This run uses the ASAP7 PDK with modified .lib files. The gates' delay, capacitance and power values were changed, so the results differ from those of the original ASAP7. The other PDK files (.lef, .gds, wire RC) are unchanged.

[config.mk]
export PLATFORM = asap7
export DESIGN_NAME = fp_add_normalizer
export DESIGN_NICKNAME = d
export VERILOG_FILES = /design/src/rtl/fp_add_normalizer_pkg.sv /design/src/rtl/fp_add_normalizer.sv
export SDC_FILE = /design/constraint.sdc
export NUM_CORES = 1
export LEC_CHECK = 0
export BUFFER_PORTS_ARGS = -buffer_cell BUFx2_ASAP7_75t_R
export CORE_MARGIN = 2
export CORE_UTILIZATION = 43
export CORNER = TC
export CTS_CLUSTER_SIZE = 30
export DETAILED_ROUTE_END_ITERATION = 8
export GPL_TIMING_DRIVEN = 1
export SYNTH_ARGS = -nofsm -noshare
export SYNTH_HDL_FRONTEND = slang
export SYNTH_SLANG_ARGS = --single-unit
export TC_NLDM_LIB_FILES = /design/modified/asap7sc7p5t_AO_RVT_TT_nldm_211120.lib /design/modified/asap7sc7p5t_INVBUF_RVT_TT_nldm_220122.lib /design/modified/asap7sc7p5t_OA_RVT_TT_nldm_211120.lib /design/modified/asap7sc7p5t_SIMPLE_RVT_TT_nldm_211120.lib /design/modified/asap7sc7p5t_SEQ_RVT_TT_nldm_220123.lib
[constraint.sdc]
# times in ps, capacitances in fF
create_clock -name clk -period 480 [get_ports clk]
set_input_delay 48 -clock clk [delete_from_list [all_inputs] [get_ports clk]]
set_output_delay 48 -clock clk [all_outputs]
set_load 2 [all_outputs]
[src/rtl/fp_add_normalizer_pkg.sv]
// Shared constants, FSM state type and IEEE-754 single-precision packing helper
// for the float adder normalise/pack stage.
package fp_add_normalizer_pkg;

    localparam int EXP_W  = 8;
    localparam int FRAC_W = 23;
    localparam int BIAS   = 127;
    localparam logic [EXP_W-1:0] EXP_MAX = 8'hFF;

    typedef enum logic [1:0] {
        IDLE = 2'd0,
        NORM = 2'd1,
        DONE = 2'd2
    } state_t;

    function automatic logic [EXP_W+FRAC_W:0] pack(input logic s,
                                                   input logic [EXP_W-1:0] e,
                                                   input logic [FRAC_W-1:0] f);
        return {s, e, f};
    endfunction

endpackage

[src/rtl/fp_add_normalizer.sv]
// Normalise/pack stage behind float_adder: shifts the raw mantissa sum one bit
// per cycle until the hidden bit is set, then presents a packed single-precision word.
module fp_add_normalizer #(
    parameter int EXP_W  = 8,
    parameter int FRAC_W = 23
) (
    input  logic                    clk,
    input  logic                    rst_n,
    input  logic                    in_valid,
    output logic                    in_ready,
    input  logic                    in_sign,
    input  logic [EXP_W-1:0]        in_exp,
    input  logic [FRAC_W+1:0]       in_mant,
    output logic                    out_valid,
    input  logic                    out_ready,
    output logic [EXP_W+FRAC_W:0]   out_result,
    output logic                    out_zero,
    output logic                    out_ovf
);
    import fp_add_normalizer_pkg::*;

    localparam int MW = FRAC_W + 2;
    localparam int XW = EXP_W + 1;
    localparam logic [XW-1:0] EXP_ALL1 = {1'b0, {EXP_W{1'b1}}};

    state_t                 state, state_nx;
    logic                   sign_r, sign_nx;
    logic [MW-1:0]          mant_r, mant_nx;
    logic [XW-1:0]          exp_r, exp_nx, exp_inc;
    logic [EXP_W+FRAC_W:0]  result_nx;
    logic                   zero_nx, ovf_nx, valid_nx;

    always_comb begin
        state_nx  = state;
        sign_nx   = sign_r;
        mant_nx   = mant_r;
        exp_nx    = exp_r;
        result_nx = out_result;
        zero_nx   = out_zero;
        ovf_nx    = out_ovf;
        exp_inc   = exp_r + XW'(1);
        valid_nx  = (state == DONE) && !(out_valid && out_ready);

        case (state)
            IDLE: begin
                if (in_valid && in_ready) begin
                    sign_nx  = in_sign;
                    mant_nx  = in_mant;
                    exp_nx   = {1'b0, in_exp};
                    state_nx = NORM;
                end
            end
            NORM: begin
                state_nx = DONE;
                zero_nx  = 1'b0;
                ovf_nx   = 1'b0;
                if (mant_r == '0) begin
                    result_nx = '0;
                    zero_nx   = 1'b1;
                end else if (mant_r[MW-1]) begin
                    // Carry out: one right shift, truncating the dropped LSB
                    if (exp_inc >= EXP_ALL1) begin
                        result_nx = pack(sign_r, EXP_MAX, '0);
                        ovf_nx    = 1'b1;
                    end else begin
                        result_nx = pack(sign_r, exp_inc[EXP_W-1:0], mant_r[FRAC_W:1]);
                    end
                end else if (mant_r[FRAC_W]) begin
                    result_nx = pack(sign_r, exp_r[EXP_W-1:0], mant_r[FRAC_W-1:0]);
                end else if (exp_r <= XW'(1)) begin
                    result_nx = pack(sign_r, '0, '0);
                    zero_nx   = 1'b1;
                end else begin
                    mant_nx  = mant_r << 1;
                    exp_nx   = exp_r - XW'(1);
                    state_nx = NORM;
                end
            end
            DONE: begin
                if (out_valid && out_ready) begin
                    zero_nx  = 1'b0;
                    ovf_nx   = 1'b0;
                    state_nx = IDLE;
                end
            end
            default: state_nx = IDLE;
        endcase
    end

    // Control and visible outputs: cleared asynchronously so an abort is immediate
    always_ff @(posedge clk or negedge rst_n) begin
        if (!rst_n) begin
            state      <= IDLE;
            in_ready   <= 1'b0;
            out_valid  <= 1'b0;
            out_result <= '0;
            out_zero   <= 1'b0;
            out_ovf    <= 1'b0;
        end else begin
            state      <= state_nx;
            in_ready   <= (state_nx == IDLE);
            out_valid  <= valid_nx;
            out_result <= result_nx;
            out_zero   <= zero_nx;
            out_ovf    <= ovf_nx;
        end
    end

    // Working operand; always reloaded on acceptance, so no reset needed
    always_ff @(posedge clk) begin
        sign_r <= sign_nx;
        mant_r <= mant_nx;
        exp_r  <= exp_nx;
    end

endmodule

[asap7_excerpts/config.mk]
# Some lines of asap7/config.mk
# A value set with ?= is a default, which the design's own settings replace.
export DONT_USE_CELLS          = *x1p*_ASAP7* *xp*_ASAP7*
export DONT_USE_CELLS          += SDF* ICG*
export IO_PLACER_H             ?= M4
export IO_PLACER_V             ?= M5
export MIN_ROUTING_LAYER       ?= M2
export MIN_CLK_ROUTING_LAYER   ?= M4
export MAX_ROUTING_LAYER       ?= M7
[asap7_excerpts/tech.lef]
# Some lines of asap7/lef/asap7_tech_1x_201209.lef
LAYER M2
  TYPE ROUTING ;
  DIRECTION HORIZONTAL ;
  WIDTH 0.018 ;
  PITCH 0.045 0.036 ;
END M2
LAYER M3
  TYPE ROUTING ;
  DIRECTION VERTICAL ;
  PITCH 0.036 ;
  WIDTH 0.018 ;
END M3
LAYER M4
  TYPE ROUTING ;
  DIRECTION HORIZONTAL ;
  PITCH 0.048 ;
  WIDTH 0.024 ;
END M4
LAYER M5
  TYPE ROUTING ;
  DIRECTION VERTICAL ;
  PITCH 0.048 ;
  WIDTH 0.024 ;
END M5
LAYER M6
  TYPE ROUTING ;
  DIRECTION HORIZONTAL ;
  PITCH 0.064 ;
  WIDTH 0.032 ;
END M6
LAYER M7
  TYPE ROUTING ;
  DIRECTION VERTICAL ;
  PITCH 0.064 ;
  WIDTH 0.032 ;
  TYPE ROUTING ;
  DIRECTION VERTICAL ;
END M7
# Some lines of asap7/lef/asap7sc7p5t_28_R_1x_220121a.lef
SITE asap7sc7p5t
  CLASS CORE ;
  SIZE 0.054 BY 0.270 ;
END asap7sc7p5t
[asap7_excerpts/setRC.tcl]
# Some lines of asap7/setRC.tcl
# kohm/um and fF/um, for estimates until the routed wires are extracted.
set_layer_rc -layer M2 -resistance 4.62311E-02 -capacitance 1.84542E-01
set_layer_rc -layer M3 -resistance 3.63251E-02 -capacitance 1.53955E-01
set_layer_rc -layer M4 -resistance 2.03083E-02 -capacitance 1.89434E-01
set_layer_rc -layer M5 -resistance 1.93005E-02 -capacitance 1.71593E-01
set_layer_rc -layer M6 -resistance 1.18619E-02 -capacitance 1.76146E-01
set_layer_rc -layer M7 -resistance 1.25311E-02 -capacitance 1.47030E-01
set_wire_rc -signal -resistance 3.23151E-02 -capacitance 1.73323E-01
set_wire_rc -clock -resistance 5.13971E-02 -capacitance 1.44549E-01
[asap7_excerpts/modified/cells.lib]
/* Modified .lib (not the original ASAP7 values) */
/* Excerpt of the modified library that the flow read. It holds, for a selection of cell families,
   the type with the most instances after synthesis of run 1. It also covers part of the worst setup
   path after layout of run 1. Some of that path's arcs have their delay table, with only the index
   points near the path's slews and loads. Of an arc's conditions, only those that set its delay on
   the path are kept. The other tables are samples, cut to their first index points. Units and
   nominal conditions, the same in each file, are given once. Everything else is left out. */
/* /design/modified/asap7sc7p5t_AO_RVT_TT_nldm_211120.lib (modified) */
library (asap7sc7p5t_AO_RVT_TT_nldm_211120) {
  delay_model : table_lookup;
  capacitive_load_unit (1,ff);
  leakage_power_unit : "1pW";
  time_unit : "1ps";
  voltage_unit : "1V";
  nom_voltage : 0.7;
  lu_table_template (delay_template_7x7_x1) {
    variable_1 : input_net_transition;
    variable_2 : total_output_net_capacitance;
  }
  cell (AOI21x1_ASAP7_75t_R) {
    area : 0.11664;
    leakage_power () {
      value : 85.0625;
    }
    pin (Y) {
      direction : output;
      function : "(!A1 * !B) + (!A2 * !B)";
      max_capacitance : 23.04;
      timing () {
        related_pin : "B";
        timing_sense : negative_unate;
        timing_type : combinational;
        when : "(A1 * !A2)";
        cell_rise (delay_template_7x7_x1) {
          index_1 ("10, 20, 40");
          index_2 ("0.36, 0.72");
          values ( \
            "11.4382, 13.0471", \
            "14.5156, 16.5175", \
            "18.6897, 21.2787" \
          );
        }
      }
    }
    pin (A1) {
      direction : input;
      capacitance : 0.867766;
      rise_capacitance : 0.857087;
      fall_capacitance : 0.867766;
    }
    pin (A2) {
      direction : input;
      capacitance : 0.751365;
      rise_capacitance : 0.751365;
      fall_capacitance : 0.750723;
    }
    pin (B) {
      direction : input;
      capacitance : 0.884809;
      rise_capacitance : 0.884809;
      fall_capacitance : 0.883272;
    }
  }
}
/* /design/modified/asap7sc7p5t_INVBUF_RVT_TT_nldm_220122.lib (modified) */
library (asap7sc7p5t_INVBUF_RVT_TT_nldm_211120) {
  lu_table_template (delay_template_7x7_x1) {
    variable_1 : input_net_transition;
    variable_2 : total_output_net_capacitance;
  }
  power_lut_template (power_template_7x7_x1) {
    variable_1 : input_transition_time;
    variable_2 : total_output_net_capacitance;
  }
  cell (BUFx2_ASAP7_75t_R) {
    area : 0.0729;
    leakage_power () {
      value : 83.2199;
    }
    pin (Y) {
      direction : output;
      function : "A";
      max_capacitance : 92.16;
      internal_power () {
        related_pin : "A";
        rise_power (power_template_7x7_x1) {
          index_1 ("5, 10");
          index_2 ("1.44, 2.88, 5.76");
          values ( \
            "0.107752, 0.112904, 0.117558", \
            "0.105492, 0.110217, 0.115486" \
          );
        }
      }
    }
    pin (A) {
      direction : input;
      capacitance : 0.427423;
      rise_capacitance : 0.427423;
      fall_capacitance : 0.427384;
    }
  }
  cell (BUFx3_ASAP7_75t_R) {
    area : 0.08748;
    pin (Y) {
      direction : output;
      function : "A";
      max_capacitance : 92.16;
      timing () {
        related_pin : "A";
        timing_sense : positive_unate;
        timing_type : combinational;
        cell_fall (delay_template_7x7_x1) {
          index_1 ("40, 80");
          index_2 ("5.76, 11.52, 23.04");
          values ( \
            "35.4504, 42.3488, 55.2918", \
            "44.6949, 51.8292, 64.8993" \
          );
        }
      }
    }
    pin (A) {
      direction : input;
      capacitance : 0.503672;
      rise_capacitance : 0.503672;
      fall_capacitance : 0.503653;
    }
  }
  cell (INVx1_ASAP7_75t_R) {
    area : 0.04374;
    leakage_power () {
      value : 26.091;
    }
    pin (Y) {
      direction : output;
      function : "!A";
      max_capacitance : 46.08;
      timing () {
        related_pin : "A";
        timing_sense : negative_unate;
        timing_type : combinational;
        cell_fall (delay_template_7x7_x1) {
          index_1 ("20, 40, 80");
          index_2 ("1.44, 2.88, 5.76, 11.52");
          values ( \
            "13.7755, 18.9538, 28.5279, 47.791", \
            "18.3573, 25.3207, 36.1005, 55.2647", \
            "24.4294, 34.1925, 48.5568, 70.0773" \
          );
        }
      }
    }
    pin (A) {
      direction : input;
      capacitance : 0.669522;
      rise_capacitance : 0.669522;
      fall_capacitance : 0.669219;
    }
  }
}
/* /design/modified/asap7sc7p5t_OA_RVT_TT_nldm_211120.lib (modified) */
library (asap7sc7p5t_OA_RVT_TT_nldm_211120) {
  lu_table_template (delay_template_7x7_x1) {
    variable_1 : input_net_transition;
    variable_2 : total_output_net_capacitance;
  }
  cell (OA211x2_ASAP7_75t_R) {
    area : 0.11664;
    leakage_power () {
      value : 85.5608;
    }
    pin (Y) {
      direction : output;
      function : "(A1 * B * C) + (A2 * B * C)";
      max_capacitance : 92.16;
      timing () {
        related_pin : "C";
        timing_sense : positive_unate;
        timing_type : combinational;
        when : "(A1 * A2 * B)";
        cell_fall (delay_template_7x7_x1) {
          index_1 ("10, 20, 40, 80");
          index_2 ("1.44, 2.88");
          values ( \
            "40.5803, 44.8627", \
            "44.2092, 48.487", \
            "52.2627, 56.5342", \
            "67.2959, 71.6369" \
          );
        }
      }
    }
    pin (A1) {
      direction : input;
      capacitance : 0.385593;
      rise_capacitance : 0.381667;
      fall_capacitance : 0.385593;
    }
    pin (A2) {
      direction : input;
      capacitance : 0.408357;
      rise_capacitance : 0.408154;
      fall_capacitance : 0.408357;
    }
    pin (B) {
      direction : input;
      capacitance : 0.311111;
      rise_capacitance : 0.311111;
      fall_capacitance : 0.306164;
    }
    pin (C) {
      direction : input;
      capacitance : 0.319519;
      rise_capacitance : 0.319519;
      fall_capacitance : 0.312726;
    }
  }
}
/* /design/modified/asap7sc7p5t_SIMPLE_RVT_TT_nldm_211120.lib (modified) */
library (asap7sc7p5t_SIMPLE_RVT_TT_nldm_211120) {
  lu_table_template (delay_template_7x7_x1) {
    variable_1 : input_net_transition;
    variable_2 : total_output_net_capacitance;
  }
  power_lut_template (power_template_7x7_x1) {
    variable_1 : input_transition_time;
    variable_2 : total_output_net_capacitance;
  }
  cell (AND2x2_ASAP7_75t_R) {
    area : 0.08748;
    pin (Y) {
      direction : output;
      function : "(A * B)";
      max_capacitance : 92.16;
      timing () {
        related_pin : "A";
        timing_sense : positive_unate;
        timing_type : combinational;
        cell_fall (delay_template_7x7_x1) {
          index_1 ("40, 80");
          index_2 ("2.88, 5.76, 11.52");
          values ( \
            "45.8402, 52.7678, 65.4625", \
            "59.0815, 66.3495, 79.2095" \
          );
        }
      }
    }
    pin (A) {
      direction : input;
      capacitance : 0.483326;
      rise_capacitance : 0.483326;
      fall_capacitance : 0.470103;
    }
    pin (B) {
      direction : input;
      capacitance : 0.526322;
      rise_capacitance : 0.526025;
      fall_capacitance : 0.526322;
    }
  }
  cell (AND4x1_ASAP7_75t_R) {
    area : 0.10206;
    leakage_power () {
      value : 56.198;
    }
    pin (Y) {
      direction : output;
      function : "(A * B * C * D)";
      max_capacitance : 46.08;
    }
    pin (A) {
      direction : input;
      capacitance : 0.59462;
      rise_capacitance : 0.593463;
      fall_capacitance : 0.59462;
    }
    pin (B) {
      direction : input;
      capacitance : 0.552521;
      rise_capacitance : 0.552521;
      fall_capacitance : 0.541169;
    }
    pin (C) {
      direction : input;
      capacitance : 0.549304;
      rise_capacitance : 0.549304;
      fall_capacitance : 0.53609;
    }
    pin (D) {
      direction : input;
      capacitance : 0.567779;
      rise_capacitance : 0.567779;
      fall_capacitance : 0.554802;
    }
  }
  cell (NAND2x1_ASAP7_75t_R) {
    area : 0.08748;
    leakage_power () {
      value : 83.0243;
    }
    pin (Y) {
      direction : output;
      function : "(!A) + (!B)";
      max_capacitance : 46.08;
      timing () {
        related_pin : "A";
        timing_sense : negative_unate;
        timing_type : combinational;
        cell_rise (delay_template_7x7_x1) {
          index_1 ("5, 10, 20");
          index_2 ("0.72, 1.44, 2.88");
          values ( \
            "10.896, 14.0084, 20.0789", \
            "12.6971, 15.9117, 21.962", \
            "16.5382, 19.6922, 25.8175" \
          );
        }
      }
    }
    pin (A) {
      direction : input;
      capacitance : 0.861459;
      rise_capacitance : 0.861459;
      fall_capacitance : 0.829955;
    }
    pin (B) {
      direction : input;
      capacitance : 0.861588;
      rise_capacitance : 0.860293;
      fall_capacitance : 0.861588;
    }
  }
  cell (NOR2x1_ASAP7_75t_R) {
    area : 0.08748;
    leakage_power () {
      value : 86.1659;
    }
    pin (Y) {
      direction : output;
      function : "(!A * !B)";
      max_capacitance : 46.08;
      timing () {
        related_pin : "A";
        timing_sense : negative_unate;
        timing_type : combinational;
        cell_rise (delay_template_7x7_x1) {
          index_1 ("5, 10, 20");
          index_2 ("0.72, 1.44, 2.88");
          values ( \
            "7.97669, 10.388, 15.1384", \
            "9.26898, 11.6994, 16.4744", \
            "11.3208, 14.0251, 18.8258" \
          );
        }
      }
    }
    pin (A) {
      direction : input;
      capacitance : 0.771047;
      rise_capacitance : 0.742082;
      fall_capacitance : 0.771047;
    }
    pin (B) {
      direction : input;
      capacitance : 0.783229;
      rise_capacitance : 0.783229;
      fall_capacitance : 0.781327;
    }
  }
  cell (OR3x1_ASAP7_75t_R) {
    area : 0.08748;
    leakage_power () {
      value : 82.9807;
    }
    pin (Y) {
      direction : output;
      function : "(A) + (B) + (C)";
      max_capacitance : 46.08;
      timing () {
        related_pin : "A";
        timing_sense : positive_unate;
        timing_type : combinational;
        cell_rise (delay_template_7x7_x1) {
          index_1 ("5, 10");
          index_2 ("0.72, 1.44, 2.88");
          values ( \
            "11.0429, 13.5829, 18.41", \
            "12.4337, 14.969, 19.8036" \
          );
        }
      }
      internal_power () {
        related_pin : "C";
        rise_power (power_template_7x7_x1) {
          index_1 ("5, 10, 20");
          index_2 ("0.72, 1.44");
          values ( \
            "0.0994964, 0.103659", \
            "0.0958279, 0.0999134", \
            "0.0920096, 0.0952041" \
          );
        }
      }
    }
    pin (A) {
      direction : input;
      capacitance : 0.496868;
      rise_capacitance : 0.496868;
      fall_capacitance : 0.495106;
    }
    pin (B) {
      direction : input;
      capacitance : 0.464572;
      rise_capacitance : 0.455064;
      fall_capacitance : 0.464572;
    }
    pin (C) {
      direction : input;
      capacitance : 0.464812;
      rise_capacitance : 0.454417;
      fall_capacitance : 0.464812;
    }
  }
  cell (TIEHIx1_ASAP7_75t_R) {
    area : 0.04374;
    leakage_power () {
      value : 0.561173;
    }
    pin (H) {
      direction : output;
      function : "1";
    }
  }
}
/* /design/modified/asap7sc7p5t_SEQ_RVT_TT_nldm_220123.lib (modified) */
library (asap7sc7p5t_SEQ_RVT_TT_nldm_220123) {
  lu_table_template (delay_template_7x7) {
    variable_1 : input_net_transition;
    variable_2 : total_output_net_capacitance;
  }
  power_lut_template (passive_power_template_7x1) {
    variable_1 : input_transition_time;
  }
  cell (DFFASRHQNx1_ASAP7_75t_R) {
    area : 0.37908;
    leakage_power () {
      value : 210.645;
    }
    pin (QN) {
      direction : output;
      function : "IQN";
      max_capacitance : 46.08;
      timing () {
        related_pin : "CLK";
        timing_sense : non_unate;
        timing_type : rising_edge;
        cell_rise (delay_template_7x7) {
          index_1 ("10, 20, 40, 80");
          index_2 ("1.44, 2.88, 5.76");
          values ( \
            "82.6378, 94.7572, 114.791", \
            "87.427, 99.5333, 119.56", \
            "95.3267, 107.449, 127.481", \
            "106.548, 118.67, 138.702" \
          );
        }
      }
    }
    pin (CLK) {
      direction : input;
      capacitance : 0.476786;
      rise_capacitance : 0.476786;
      fall_capacitance : 0.474929;
      internal_power () {
        when : "(!D * !RESETN * !SETN * !QN)";
        rise_power (passive_power_template_7x1) {
          index_1 ("5, 10");
          values ( \
            "0.19759, 0.19544" \
          );
        }
      }
    }
    pin (D) {
      direction : input;
      capacitance : 0.578529;
      rise_capacitance : 0.578529;
      fall_capacitance : 0.575518;
    }
    pin (RESETN) {
      direction : input;
      capacitance : 0.761984;
      rise_capacitance : 0.761984;
      fall_capacitance : 0.759444;
    }
    pin (SETN) {
      direction : input;
      capacitance : 1.11183;
      rise_capacitance : 1.10956;
      fall_capacitance : 1.11183;
    }
    ff (IQN,IQNN) {
      clear : "!SETN";
      clocked_on : "CLK";
      next_state : "!D";
      preset : "!RESETN";
    }
  }
}
# results with the modified .lib
# After elaboration in Yosys (flattened, before gate mapping)

Index checks and enable logic that the tools add are counted.

Flip-flop bits (word level): 73
Input bits: 38

$add $sub $neg: 2
Order comparisons: 2
Eq/ne operators: 8
Mux-type cells: 34
Reduce and logical (&&, ||, !) cells: 16

Operator list:

| kind                                                               | number |
|---|---|
| 2-to-1 mux 32 bit                                                  | 4 |
| 2-to-1 mux 25 bit                                                  | 3 |
| case mux 25 bit (2 select lines)                                   | 1 |
| 2-to-1 mux 24 bit                                                  | 2 |
| 2-to-1 mux 9 bit                                                   | 5 |
| 2-to-1 mux 31 bit                                                  | 1 |
| zero test 25 bit                                                   | 1 |
| case mux 9 bit (2 select lines)                                    | 1 |
| 2-to-1 mux 2 bit                                                   | 6 |
| != test 2 bit (second input constant)                              | 5 |
| adder 9 x 1 -> 9 bit (second input constant)                       | 1 |
| greater-or-equal comparator 9 x 8 -> 1 bit (second input constant) | 1 |
| <= comparator 9 x 1 -> 1 bit (second input constant)               | 1 |
| subtractor 9 x 1 -> 9 bit (second input constant)                  | 1 |
| 2-to-1 mux 1 bit                                                   | 8 |
| case mux 2 bit (3 select lines)                                    | 1 |
| AND reduction 2 bit                                                | 3 |
| AND reduction 6 bit                                                | 1 |
| zero test 2 bit                                                    | 2 |
| case mux 1 bit (2 select lines)                                    | 2 |
| AND reduction 4 bit                                                | 1 |
| nonzero test 2 bit                                                 | 2 |
| nonzero test 4 bit                                                 | 1 |
| logical AND 1 bit                                                  | 3 |
| 5 further kinds                                                    | 5 |

# Longest topological paths before layout

Gate-level depths: netlist of run 1.

Word-level depth: 7
Depth in mapped cells: 8
Mapped depth without buffers: 6

# Least setup slack after synthesis of run 1

OpenSTA, ideal clock, no wires.

Kind: register to register
Start point: reg mant_r[22]
End point: reg exp_r[2]
Library setup time: 21.7 ps
Arrival time: 337.1 ps
Data required time: 458.3 ps
Slack: 121.2 ps
Cell stages (with the launch flop): 8
Buffers on the path: 2
Clock period less this slack: 358.8 ps
Path through: DFFHQNx1 AND4x1 AND3x1 AOI211x1 NOR2x2 BUFx3 OA22x2 BUFx2

Word-level cells in the longest chain between the ends: 3

RTL lines:

| what                                 | line                     | source |
|---|---|---|
| start, declared                      | fp_add_normalizer.sv:28  | `logic [MW-1:0] mant_r, mant_nx;` |
| start signal, assigned               | fp_add_normalizer.sv:112 | `mant_r <= mant_nx;` |
| zero test 25 bit                     | fp_add_normalizer.sv:57  | `if (mant_r == '0) begin` |
| != test 2 bit (no source line)       | --                       |  |
| AND reduction 6 bit (no source line) | --                       |  |
| end signal, assigned                 | fp_add_normalizer.sv:113 | `exp_r <= exp_nx;` |
| end, declared                        | fp_add_normalizer.sv:29  | `logic [XW-1:0] exp_r, exp_nx, exp_inc;` |

No other way between the ends.
A chain may end at the register's enable or synchronous reset.

# Worst setup path after layout of run 1

Start point: reg state[0]
End point: reg out_result[3]

Word-level cells in the longest chain between the ends: 2

RTL lines:

| what                                 | line                     | source |
|---|---|---|
| start, declared                      | fp_add_normalizer.sv:26  | `state_t state, state_nx;` |
| start signal, assigned               | fp_add_normalizer.sv:100 | `state <= state_nx;` |
| == test 2 x 1 -> 1 bit               | fp_add_normalizer.sv:44  | `case (state)` |
| AND reduction 2 bit (no source line) | --                       |  |
| end signal, assigned                 | fp_add_normalizer.sv:103 | `out_result <= result_nx;` |
| end, declared                        | fp_add_normalizer.sv:16  | `output logic [EXP_W+FRAC_W:0] out_result,` |

No other way between the ends.

# The excerpt's cells in the synthesized netlist of run 1

Cells by type:

| library cell                  | number | total area (um2) |
|---|---|---|
| INVx1                         | 76     | 3.324 |
| OR3x1                         | 50     | 4.374 |
| BUFx2                         | 48     | 3.499 |
| DFFASRHQNx1                   | 38     | 14.405 |
| OA211x2                       | 27     | 3.149 |
| AOI21x1                       | 26     | 3.033 |
| NAND2x1                       | 14     | 1.225 |
| AND4x1                        | 11     | 1.123 |
| NOR2x1                        | 8      | 0.700 |
| AND2x2                        | 7      | 0.612 |
| BUFx3                         | 2      | 0.175 |
| TIEHIx1                       | 1      | 0.044 |
| types not in the excerpt (24) | 148    | 24.305 |
| total                         | 456    | 59.968 |

# Worst setup path after layout of run 1, arc by arc

Extracted parasitics: loads include the wires, and delays are computed at the effective capacitance, not at the whole load.

Kind: register to register
Clock arrival at the launching flip-flop: 63.4 ps

Arcs:

| library cell | pins      | edge in and out | input wire delay (ps) | input slew (ps) | output load (fF) | cell delay (ps) | arrival at the output (ps) |
|---|---|---|---|---|---|---|---|
| DFFASRHQNx1  | CLK -> QN | rise -> rise    | 0.0                   | 23.0            | 4.16             | 109.4           | 172.9 |
| INVx1        | A -> Y    | rise -> fall    | 0.4                   | 73.2            | 3.41             | 35.1            | 208.3 |
| AND2x2       | A -> Y    | fall -> fall    | 0.2                   | 41.4            | 8.04             | 57.8            | 266.2 |
| AO32x1       | B2 -> Y   | fall -> fall    | 0.2                   | 43.8            | 8.40             | 76.0            | 342.5 |
| BUFx3        | A -> Y    | fall -> fall    | 0.6                   | 72.7            | 5.78             | 42.7            | 385.9 |
| OA211x2      | C -> Y    | fall -> fall    | 0.6                   | 20.8            | 0.96             | 43.1            | 429.5 |
| AOI21x1      | B -> Y    | fall -> rise    | 0.1                   | 15.4            | 0.67             | 14.6            | 444.3 |

Arrival time: 444.3 ps
Data required time: 517.2 ps
Slack: 72.9 ps

# results with the modified .lib
==> impl_metrics.csv, run 1 <==
group,metric,value,unit
outcome,status,"completed",
grt,track_usage,0.0687,
worst_setup_path,crit_arrival,444,ps
logic_synthesis,syn_area,60.0,um2
clocking,cts_tree,"done",
routing,wl_m4,121,um
floorplan,rows,43,
worst_setup_path,startpoint_type,"register",
logic_synthesis,yosys_register_bits,73,
floorplan,io_pins,74,
worst_hold_path,hold_class,"input port to register",
routing,wire_per_inst,2.13,um
logic_synthesis,syn_inst,456,
worst_setup_path,rr_endpoint,"out_result[3]",
clocking,numCtsBuffers,9,
logic_synthesis,avgSynthCellArea,0.132,um2
final_layout,drive_gt1_frac,0.333,
routing,vias,4595,
grt,grt_overflow,0,
placement,hpwl,1.01,mm
grt,grt_max_degree,40,
placement,portBuffers,73,
clocking,cts_root_buf,"BUFx4",
sta,max_slew_margin,0.416,
worst_hold_path,hold_depth,2,
worst_setup_path,critPathLaunch,"state[0]",
final_layout,diodes,0,
grt,grt_pass1_wl,2.20,mm
sta,max_clock_freq,2460,MHz
clocking,clk_pin_slew,24,ps
clocking,clockBufferDepth,2,
logic_synthesis,ys_seq_area_frac,0.410,
logic_synthesis,ys_dominant_reg_cell,"DFFASRHQNx1",
sta,finClkSkew,4.12,ps
worst_setup_path,r2r_cells,6,
floorplan,die-area,250,um2
sta,final.setup.tns,0,ps
clocking,htreeDepth,3,
routing,via_per_inst,7.03,
worst_setup_path,path_cells,"INVx1 > AND2x2 > AO32x1 > BUFx3 > OA211x2 > AOI21x1",
worst_hold_path,min_from,"in_mant[1]",
pwr,power_density,13800,nW/um2
floorplan,die_h,15.8,um
sta,finalCritPeriodShare,0.848,
worst_setup_path,required,517,ps
sta,drv_slew,0,
sta,setup_viol_count_final,0,
final_layout,utilization,0.517,
clocking,postCtsSetupRepairBufs,0,
routing,routed_wl,1.39,mm
floorplan,die_w,15.8,um
grt,grt_pass1_vias,4224,
routing,first_iter_violations,152,
worst_setup_path,endpoint,"out_result[3]",
routing,m3_length,657,um
clocking,clkLatencyLatePin,65,ps
routing,post-route-drc-count,0,
sta,hold_viol,0,
logic_synthesis,ys.warnings.count,1,
sta,tightest_slew,187,ps
pwr,p_total,968,uW
sta,rsz0062_at_grt,"no",
floorplan,start_util,0.441,
final_layout,finalNetCount,601,
routing,m2Wirelength,557,um
logic_synthesis,synth_cell_types,36,
worst_setup_path,crit_type,"register to register",
final_layout,fillers,778,
worst_setup_path,cp_max_fo,14,
flow_run,max-cap-violations,0,
routing,ant_nets,0,
routing,firstDrtPassIters,4,
pwr,max-vdd-ir-drop,4010,uV
placement,gp_congestion,0.560,
final_layout,area_delta_synth_final,17.3,%
worst_setup_path,timing.rr.start,"state[0]",
worst_setup_path,endpoint_kind,"register",
worst_setup_path,slowest_stage,"DFFASRHQNx1",
logic_synthesis,async_flop_share,0.521,
pwr,leakagePower,0.0336,uW
worst_setup_path,slowest_delay,109,ps
sta,min_period,407,ps
worst_setup_path,reg2reg_setup_slack,73,ps
floorplan,fp.coreArea,136,um2
clocking,clock_sinks,73,
cells in the final DEF (no fill, tap or decap), drive strengths merged, types with 11 or more instances in the layout:
cell         n
TIEHI       38
BUF        125
INV         79
OAI21       21
NAND2       14
DFFASRHQN   38
OA211       27
DFFHQN      35
OR3         50
AOI21       26
AND4        11
AOI22       25
layout make-up:
type | instances | area [um2] | area share
multi-input cells | 253 | 28.0 | 0.398
flip-flops and latches | 73 | 24.6 | 0.350
repair buffers | 111 | 8.34 | 0.119
inverters | 77 | 3.40 | 0.0483
well taps | 86 | 2.51 | 0.0356
clock buffers | 14 | 1.74 | 0.0247
tie cells | 38 | 1.66 | 0.0236
clock inverters | 2 | 0.131 | 0.00186
synth_stat cells, types with 9 or more instances:
master	instances	area share
OA21x2	10	0.017
AO21x1	10	0.015
AOI22x1	25	0.061
OA211x2	27	0.053
OR3x1	50	0.073
AND4x1	11	0.019
DFFHQNx1	35	0.17
INVx1	76	0.055
AOI21x1	26	0.051
AND3x1	9	0.013
NAND2x1	14	0.020
OAI21x1	21	0.041
DFFASRHQNx1	38	0.24
BUFx2	48	0.058
sequential cells by signal (all words and copies together), names as in the netlist:
register	flops
exp_r	9
in_ready	1
mant_r	25
out_ovf	1
out_result	32
out_valid	1
out_zero	1
sign_r	1
state	2
how the worst min path moves through the flow:
stage / endpoint / slack, ps
floorplan: in_ready / 18
global placement: mant_r[9] / 70
detailed placement: mant_r[19] / 71
CTS: exp_r[0] / 3
global route: mant_r[22] / 0.2
finish: mant_r[1] / 6
per-stage QoR:
step / instances / hold WS [ps] / area [um2] / worst slack (ps)
2_1_floorplan: 493 / 17.9 / 61.6 / 121
3_5_place_dp: 617 / 70.6 / 67.0 / 73.0
3_3_place_gp: 617 / 70.2 / 67.0 / 80.0
6_report: 654 / 5.60 / 70.4 / 72.9
4_1_cts: 654 / 2.73 / 70.4 / 73.1
5_1_grt: 654 / 0.210 / 70.4 / 53.8
kinds of logic after synthesis:
logic type | after synthesis | synth area share
AO/OA/AOI/OAI | 144 | 0.300
buffers and inverters | 129 | 0.122
AND/OR/NAND/NOR | 109 | 0.167
flip-flops | 73 | 0.410
other | 1 | 0.000729
critical path, delay by kind of cell, from the launching register on:
family                 cells  cell delay [ps]
DFF                        1              109
AOI/OAI and AO/OA          3              134
and+or+nand+nor            1               58
buffers and inverters      2               78
report_power, final:
part | internal (uW) | switching (uW) | total [uW]
clock network | 43.0 | 62.6 | 106
logic | 232 | 299 | 531
registers | 249 | 83.4 | 332
what timing repair did:
action / CTS / global route
hold buffers: 21 / 0
gates resized for setup: 0 / 0
hold endpoints to repair: 43 / 0
metal layers:
metal  GRT usage  vias to the layer above  share of wire
M1             -                     1746              -
M2         0.152                     2518           0.40
M3         0.135                      274           0.47
M4        0.0235                       57          0.087
M5        0.0246                        0          0.042
M6             0                        0              0
M7             0                        -              0
No activity file was read; power rests on OpenSTA's default activity.
==> run 2: changes to the inputs <==
clock period = 380 ps   (was 480 ps; I/O delays follow)
# results with the modified .lib
==> run 2 against run 1 <==
Compared with the run above:
- cell count increased by 5.5%
- sequential cell count stayed put
- global-route usage is 0.15 points higher
- critical path depth decreased by 1
- design area up 4.8%
- power rose by 31%
- combinational power up 41%
- setup slack got worse by 47 ps
- clock skew increased by 0.081 ps
- sequential share of layout area shrank 1.6 points
- sequential power up 16%
- maximum frequency up 15%
- critical path type unchanged
- largest cell class unchanged
- largest power group unchanged
==> impl_metrics.csv, run 2 (synthesized netlist as in run 1, its figures left out) <==
group,metric,value,unit
placement,placed_area,69.6,um2
worst_setup_path,crit_top_cell,"BUFx6f",
routing,firstDrtPassIters,4,
clocking,clk_pin_slew,23,ps
floorplan,die-area,250,um2
outcome,status,"completed",
worst_setup_path,path_cells,"NAND2x1 > BUFx6f > NOR2x1 > BUFx6f > AO222x2",
worst_setup_path,path_delay_family,"flip-flops",
clocking,cts_root_buf,"BUFx4",
floorplan,fp.coreArea,136,um2
pwr,leakagePower,0.0367,uW
placement,hpwl,1.05,mm
final_layout,drive_gt1_frac,0.373,
final_layout,reg.largest.list,"out_result x32, mant_r x25, exp_r x9",
final_layout,largest_register_ff_count,32,
sta,finalCritPeriodShare,0.933,
grt,grt_overflow,0,
routing,highest_layer,"M5",
sta,final.setup.tns,0,ps
routing,vias,4694,
clocking,clkLatencyLatePin,64,ps
final_layout,top_register,"out_result",
sta,tightest_slew,183,ps
clocking,htreeDepth,3,
floorplan,die_h,15.8,um
worst_setup_path,r2r_cells,5,
final_layout,diodes,0,
worst_setup_path,reg2reg_setup_slack,25,ps
pwr,power_density,17200,nW/um2
routing,routed_wl,1.42,mm
floorplan,io_pins,74,
sta,max_slew_margin,0.430,
flow_run,max-cap-violations,0,
grt,track_usage,0.0702,
floorplan,rows,43,
worst_setup_path,rr_endpoint,"mant_r[3]",
routing,via_per_inst,6.80,
worst_setup_path,crit_arrival,414,ps
worst_setup_path,required,439,ps
routing,ant_nets,0,
sta,max_clock_freq,2820,MHz
sta,finClkSkew,4.20,ps
floorplan,die_w,15.8,um
final_layout,final_cell_mix,"BUFx2, INVx1, OR3x1",
floorplan,start_util,0.441,
clocking,clockBufferDepth,2,
sta,hold_viol,0,
grt,grt_pass1_vias,4383,
worst_setup_path,slowest_delay,126,ps
routing,m2Wirelength,549,um
pwr,max-vdd-ir-drop,4980,uV
grt,grt_max_degree,40,
placement,gp_congestion,0.590,
clocking,cts_tree,"done",
routing,m3_length,659,um
routing,wire_per_inst,2.05,um
routing,post-route-drc-count,0,
clocking,clock_sinks,73,
sta,setup_viol_count_final,0,
routing,first_iter_violations,149,
grt,grt_pass1_wl,2.25,mm
sta,rsz0062_at_grt,"no",
worst_setup_path,cp_num_buf_inv,2,
worst_setup_path,slowest_stage,"DFFASRHQNx1",
clocking,cts.repair.resized,0,
worst_setup_path,endpoint_kind,"register",
final_layout,finalNetCount,637,
sta,min_period,355,ps
placement,portBuffers,73,
worst_setup_path,cp_max_fo,35,
worst_setup_path,crit_type,"register to register",
final_layout,final_area,73.7,um2
worst_hold_path,hold_class,"input port to asynchronous set/reset pin",
routing,wl_m4,136,um
sta,timing.hold.ws,2.58,ps
clocking,numCtsBuffers,9,
worst_setup_path,timing.rr.start,"state[1]",
final_layout,final_common_cell,"BUFx2",
sta,drv_slew,0,
final_layout,area_delta_synth_final,22.9,%
worst_setup_path,startpoint_type,"register",
==> run 2: cell types whose count changed in the layout (fill, tap and decap cells not counted), sizes merged <==
cell,delta
BUF,+36
==> run 2: worst max path at each step <==
stage / startpoint / to / slack [ps] / depth (start not counted)
floorplan: mant_r[22] / exp_r[2] / 21 / 7
global placement: mant_r[23] / exp_r[6] / 8 / 6
detailed placement: mant_r[23] / exp_r[6] / -0.6 / 6
CTS: mant_r[23] / exp_r[6] / 2 / 6
global route: mant_r[23] / exp_r[6] / 10 / 7
finish: state[1] / mant_r[3] / 25 / 5
==> run 2: area by class of cell <==
cell class	instances	area, um2
flip-flops and latches	73	24.6
inverters	77	3.40
multi-input cells	253	28.0
tie cells	38	1.66
clock inverters	2	0.131
repair buffers	147	11.7
fillers	760	62.3
well taps	86	2.51
clock buffers	14	1.74
==> run 2: what timing repair did <==
action,4_1_cts,5_1_grt
hold endpoints to repair,64,0
hold buffers,27,0
pin swaps,1,0
setup endpoints to repair,1,20
setup buffers,0,2
==> run 2: per-stage QoR <==
stage | std cells | utilization | power [uW] | setup WS, ps
6_report | 690 | 0.542 | 1260 | 25.5
5_1_grt | 690 | 0.542 | 1330 | 9.73
4_1_cts | 688 | 0.540 | 1270 | 1.70
3_5_place_dp | 645 | 0.512 | 1140 | -0.567
3_3_place_gp | 645 | 0.512 | 1130 | 7.56
2_1_floorplan | 493 | - | 991 | 21.2
==> run 2: per-layer routing <==
metal	global-route usage	up-vias
M7	0	-
M6	0	0
M5	0.0294	0
M4	0.0225	72
M3	0.135	280
M2	0.157	2524
M1	-	1818
==> run 2: power breakdown <==
| part | leakage (uW) | switching [uW] | internal, uW |
|---|---|---|---|
| sequential | 0.0108 | 69.8 | 314 |
| combinational | 0.0245 | 422 | 326 |
| clock | 0.00144 | 79.2 | 54.3 |
| total | 0.0367 | 571 | 694 |
==> run 3: changes to the inputs <==
--- a/config.mk
+++ b/config.mk
@@ -8,2 +8,3 @@
 export BUFFER_PORTS_ARGS = -buffer_cell BUFx2_ASAP7_75t_R
+export CAP_MARGIN = 20
 export CORE_MARGIN = 2
@@ -14,2 +15,3 @@
 export GPL_TIMING_DRIVEN = 1
+export SETUP_SLACK_MARGIN = 15.0
 export SYNTH_ARGS = -nofsm -noshare
==> constraint.sdc (replaced) <==
# times in ps, capacitances in fF
create_clock -name clk -period 380 [get_ports clk]
set_input_delay 76 -clock clk [delete_from_list [all_inputs] [get_ports clk]]
set_output_delay 76 -clock clk [all_outputs]
set_load 2 [all_outputs]
# results with the modified .lib
==> run 3 against run 2 <==
Compared with the run above:
- die area is the same
- global-route usage shrank 0.055 points
- first-iteration DRC count shrank 21%
- critical path type unchanged
==> impl_metrics.csv, run 3 (synthesized netlist as in run 1, its figures left out) <==
group,metric,value,unit
final_layout,fillers,754,
floorplan,die_h,15.8,um
placement,gp_congestion,0.590,
clocking,cts_tree,"done",
placement,placed_area,69.6,um2
sta,hold_viol,0,
floorplan,io_pins,74,
clocking,cts_root_buf,"BUFx4",
sta,min_period,355,ps
grt,grt_pass1_vias,4282,
final_layout,drive_gt1_frac,0.352,
pwr,leakagePower,0.0363,uW
clocking,cts.repair.resized,0,
worst_setup_path,startpoint_type,"register",
clocking,htreeDepth,3,
grt,grt_pass1_wl,2.22,mm
final_layout,reg.largest.list,"out_result x32, mant_r x25, exp_r x9",
routing,highest_layer,"M5",
outcome,status,"completed",
final_layout,largest_register_ff_count,32,
clocking,clkLatencyLatePin,64,ps
sta,max_clock_freq,2820,MHz
worst_setup_path,crit_top_cell,"BUFx6f",
placement,portBuffers,73,
floorplan,fp.coreArea,136,um2
final_layout,final_cell_mix,"INVx1, BUFx2, OR3x1, BUFx3",
sta,timing.hold.ws,24.2,ps
floorplan,rows,43,
routing,firstDrtPassIters,4,
routing,wire_per_inst,2.11,um
worst_setup_path,path_cells,"NAND2x1 > BUFx6f > NOR2x1 > BUFx6f > AO222x2",
worst_hold_path,hold_class,"input port to register",
final_layout,finalNetCount,618,
worst_setup_path,endpoint_kind,"register",
routing,via_per_inst,6.88,
worst_setup_path,crit_type,"register to register",
flow_run,max-cap-violations,0,
sta,drv_slew,0,
sta,finalWorstSetupSlack,25.4,ps
final_layout,ff_latch_area,24.6,um2
routing,vias,4617,
worst_setup_path,cp_max_fo,35,
routing,wl_m4,133,um
sta,rsz0062_at_grt,"yes",
routing,routed_wl,1.41,mm
routing,m2Wirelength,554,um
final_layout,diodes,0,
worst_setup_path,cp_num_buf_inv,2,
clocking,clk_pin_slew,25,ps
final_layout,top_register,"out_result",
sta,max_slew_margin,0.430,
worst_setup_path,slowest_stage,"DFFASRHQNx1",
sta,tightest_slew,182,ps
worst_setup_path,crit_arrival,414,ps
routing,ant_nets,0,
sta,setup_viol_count_final,0,
worst_setup_path,required,439,ps
final_layout,final_common_cell,"INVx1",
clocking,clockBufferDepth,2,
pwr,max-vdd-ir-drop,4960,uV
clocking,clock_sinks,73,
sta,finClkSkew,4.24,ps
routing,post-route-drc-count,0,
grt,grt_overflow,0,
routing,first_iter_violations,118,
final_layout,multiInputGateArea,28.0,um2
floorplan,die_w,15.8,um
grt,track_usage,0.0696,
clocking,numCtsBuffers,9,
pwr,power_density,17600,nW/um2
floorplan,start_util,0.441,
floorplan,die-area,250,um2
final_layout,area_delta_synth_final,20.9,%
grt,grt_max_degree,40,
worst_setup_path,path_delay_family,"flip-flops",
worst_setup_path,slowest_delay,126,ps
placement,hpwl,1.05,mm
placement,dp_worst_setup_slack,-0.567,ps
final_layout,final_area,72.5,um2
routing,m3_length,657,um
sta,finalCritPeriodShare,0.933,
## run 3: through the flow
step / total power, uW / setup TNS [ps] / std cells / utilization
finish: 1280 / 0 / 671 / 0.533
floorplan: 991 / 0 / 493 / -
detailed placement: 1140 / -0.567 / 645 / 0.512
global route: 1350 / 0 / 671 / 0.533
CTS: 1270 / 0 / 663 / 0.527
global placement: 1130 / 0 / 645 / 0.512
## run 3: per-layer routing
layer | vias up | global-route usage
M4 | 62 | 0.0228
M7 | - | 0
M2 | 2516 | 0.156
M3 | 259 | 0.133
M6 | 0 | 0
M5 | 0 | 0.0287
M1 | 1780 | -
## run 3: area by class of cell
type | instances | area share
Clock buffer | 14 | 0.0239
Clock inverter | 2 | 0.00181
Inverter | 77 | 0.0469
Multi-Input combinational cell | 253 | 0.386
Sequential cell | 73 | 0.339
Tap cell | 86 | 0.0346
Tie cell | 38 | 0.0229
Timing Repair Buffer | 128 | 0.145
## run 3: tightest hold or removal path, delay by kind of cell
kind,cells,cell delay (ps)
buffers and inverters,1,16
AO/OA/AOI/OAI,2,20
## run 3: final timing paths
kind / startpoint / to / slack, ps / cells after the start
min: in_mant[18] / mant_r[18] / 24 / 3
min reg2reg: out_result[7] / out_result[7] / 77 / 1
max: state[1] / mant_r[3] / 25 / 5
max in group asynchronous: rst_n / out_result[15] / 312 / 1
min in group asynchronous: rst_n / out_result[26] / 25 / 1
max reg2reg: state[1] / mant_r[3] / 25 / 5
## run 3: timing repair
item	CTS	global route
hold buffers	0	0
endpoints found under the setup margin	20	1
endpoints found under the hold margin	0	0
pin swaps	1	1
setup buffers	2	8
## run 3: where the power goes
group	total (uW)	leakage (uW)	switching, uW	internal [uW]
combinational	760	0.0241	425	336
clock	133	0.00144	78.3	54.3
sequential	384	0.0108	70.0	314
total	1280	0.0363	573	704
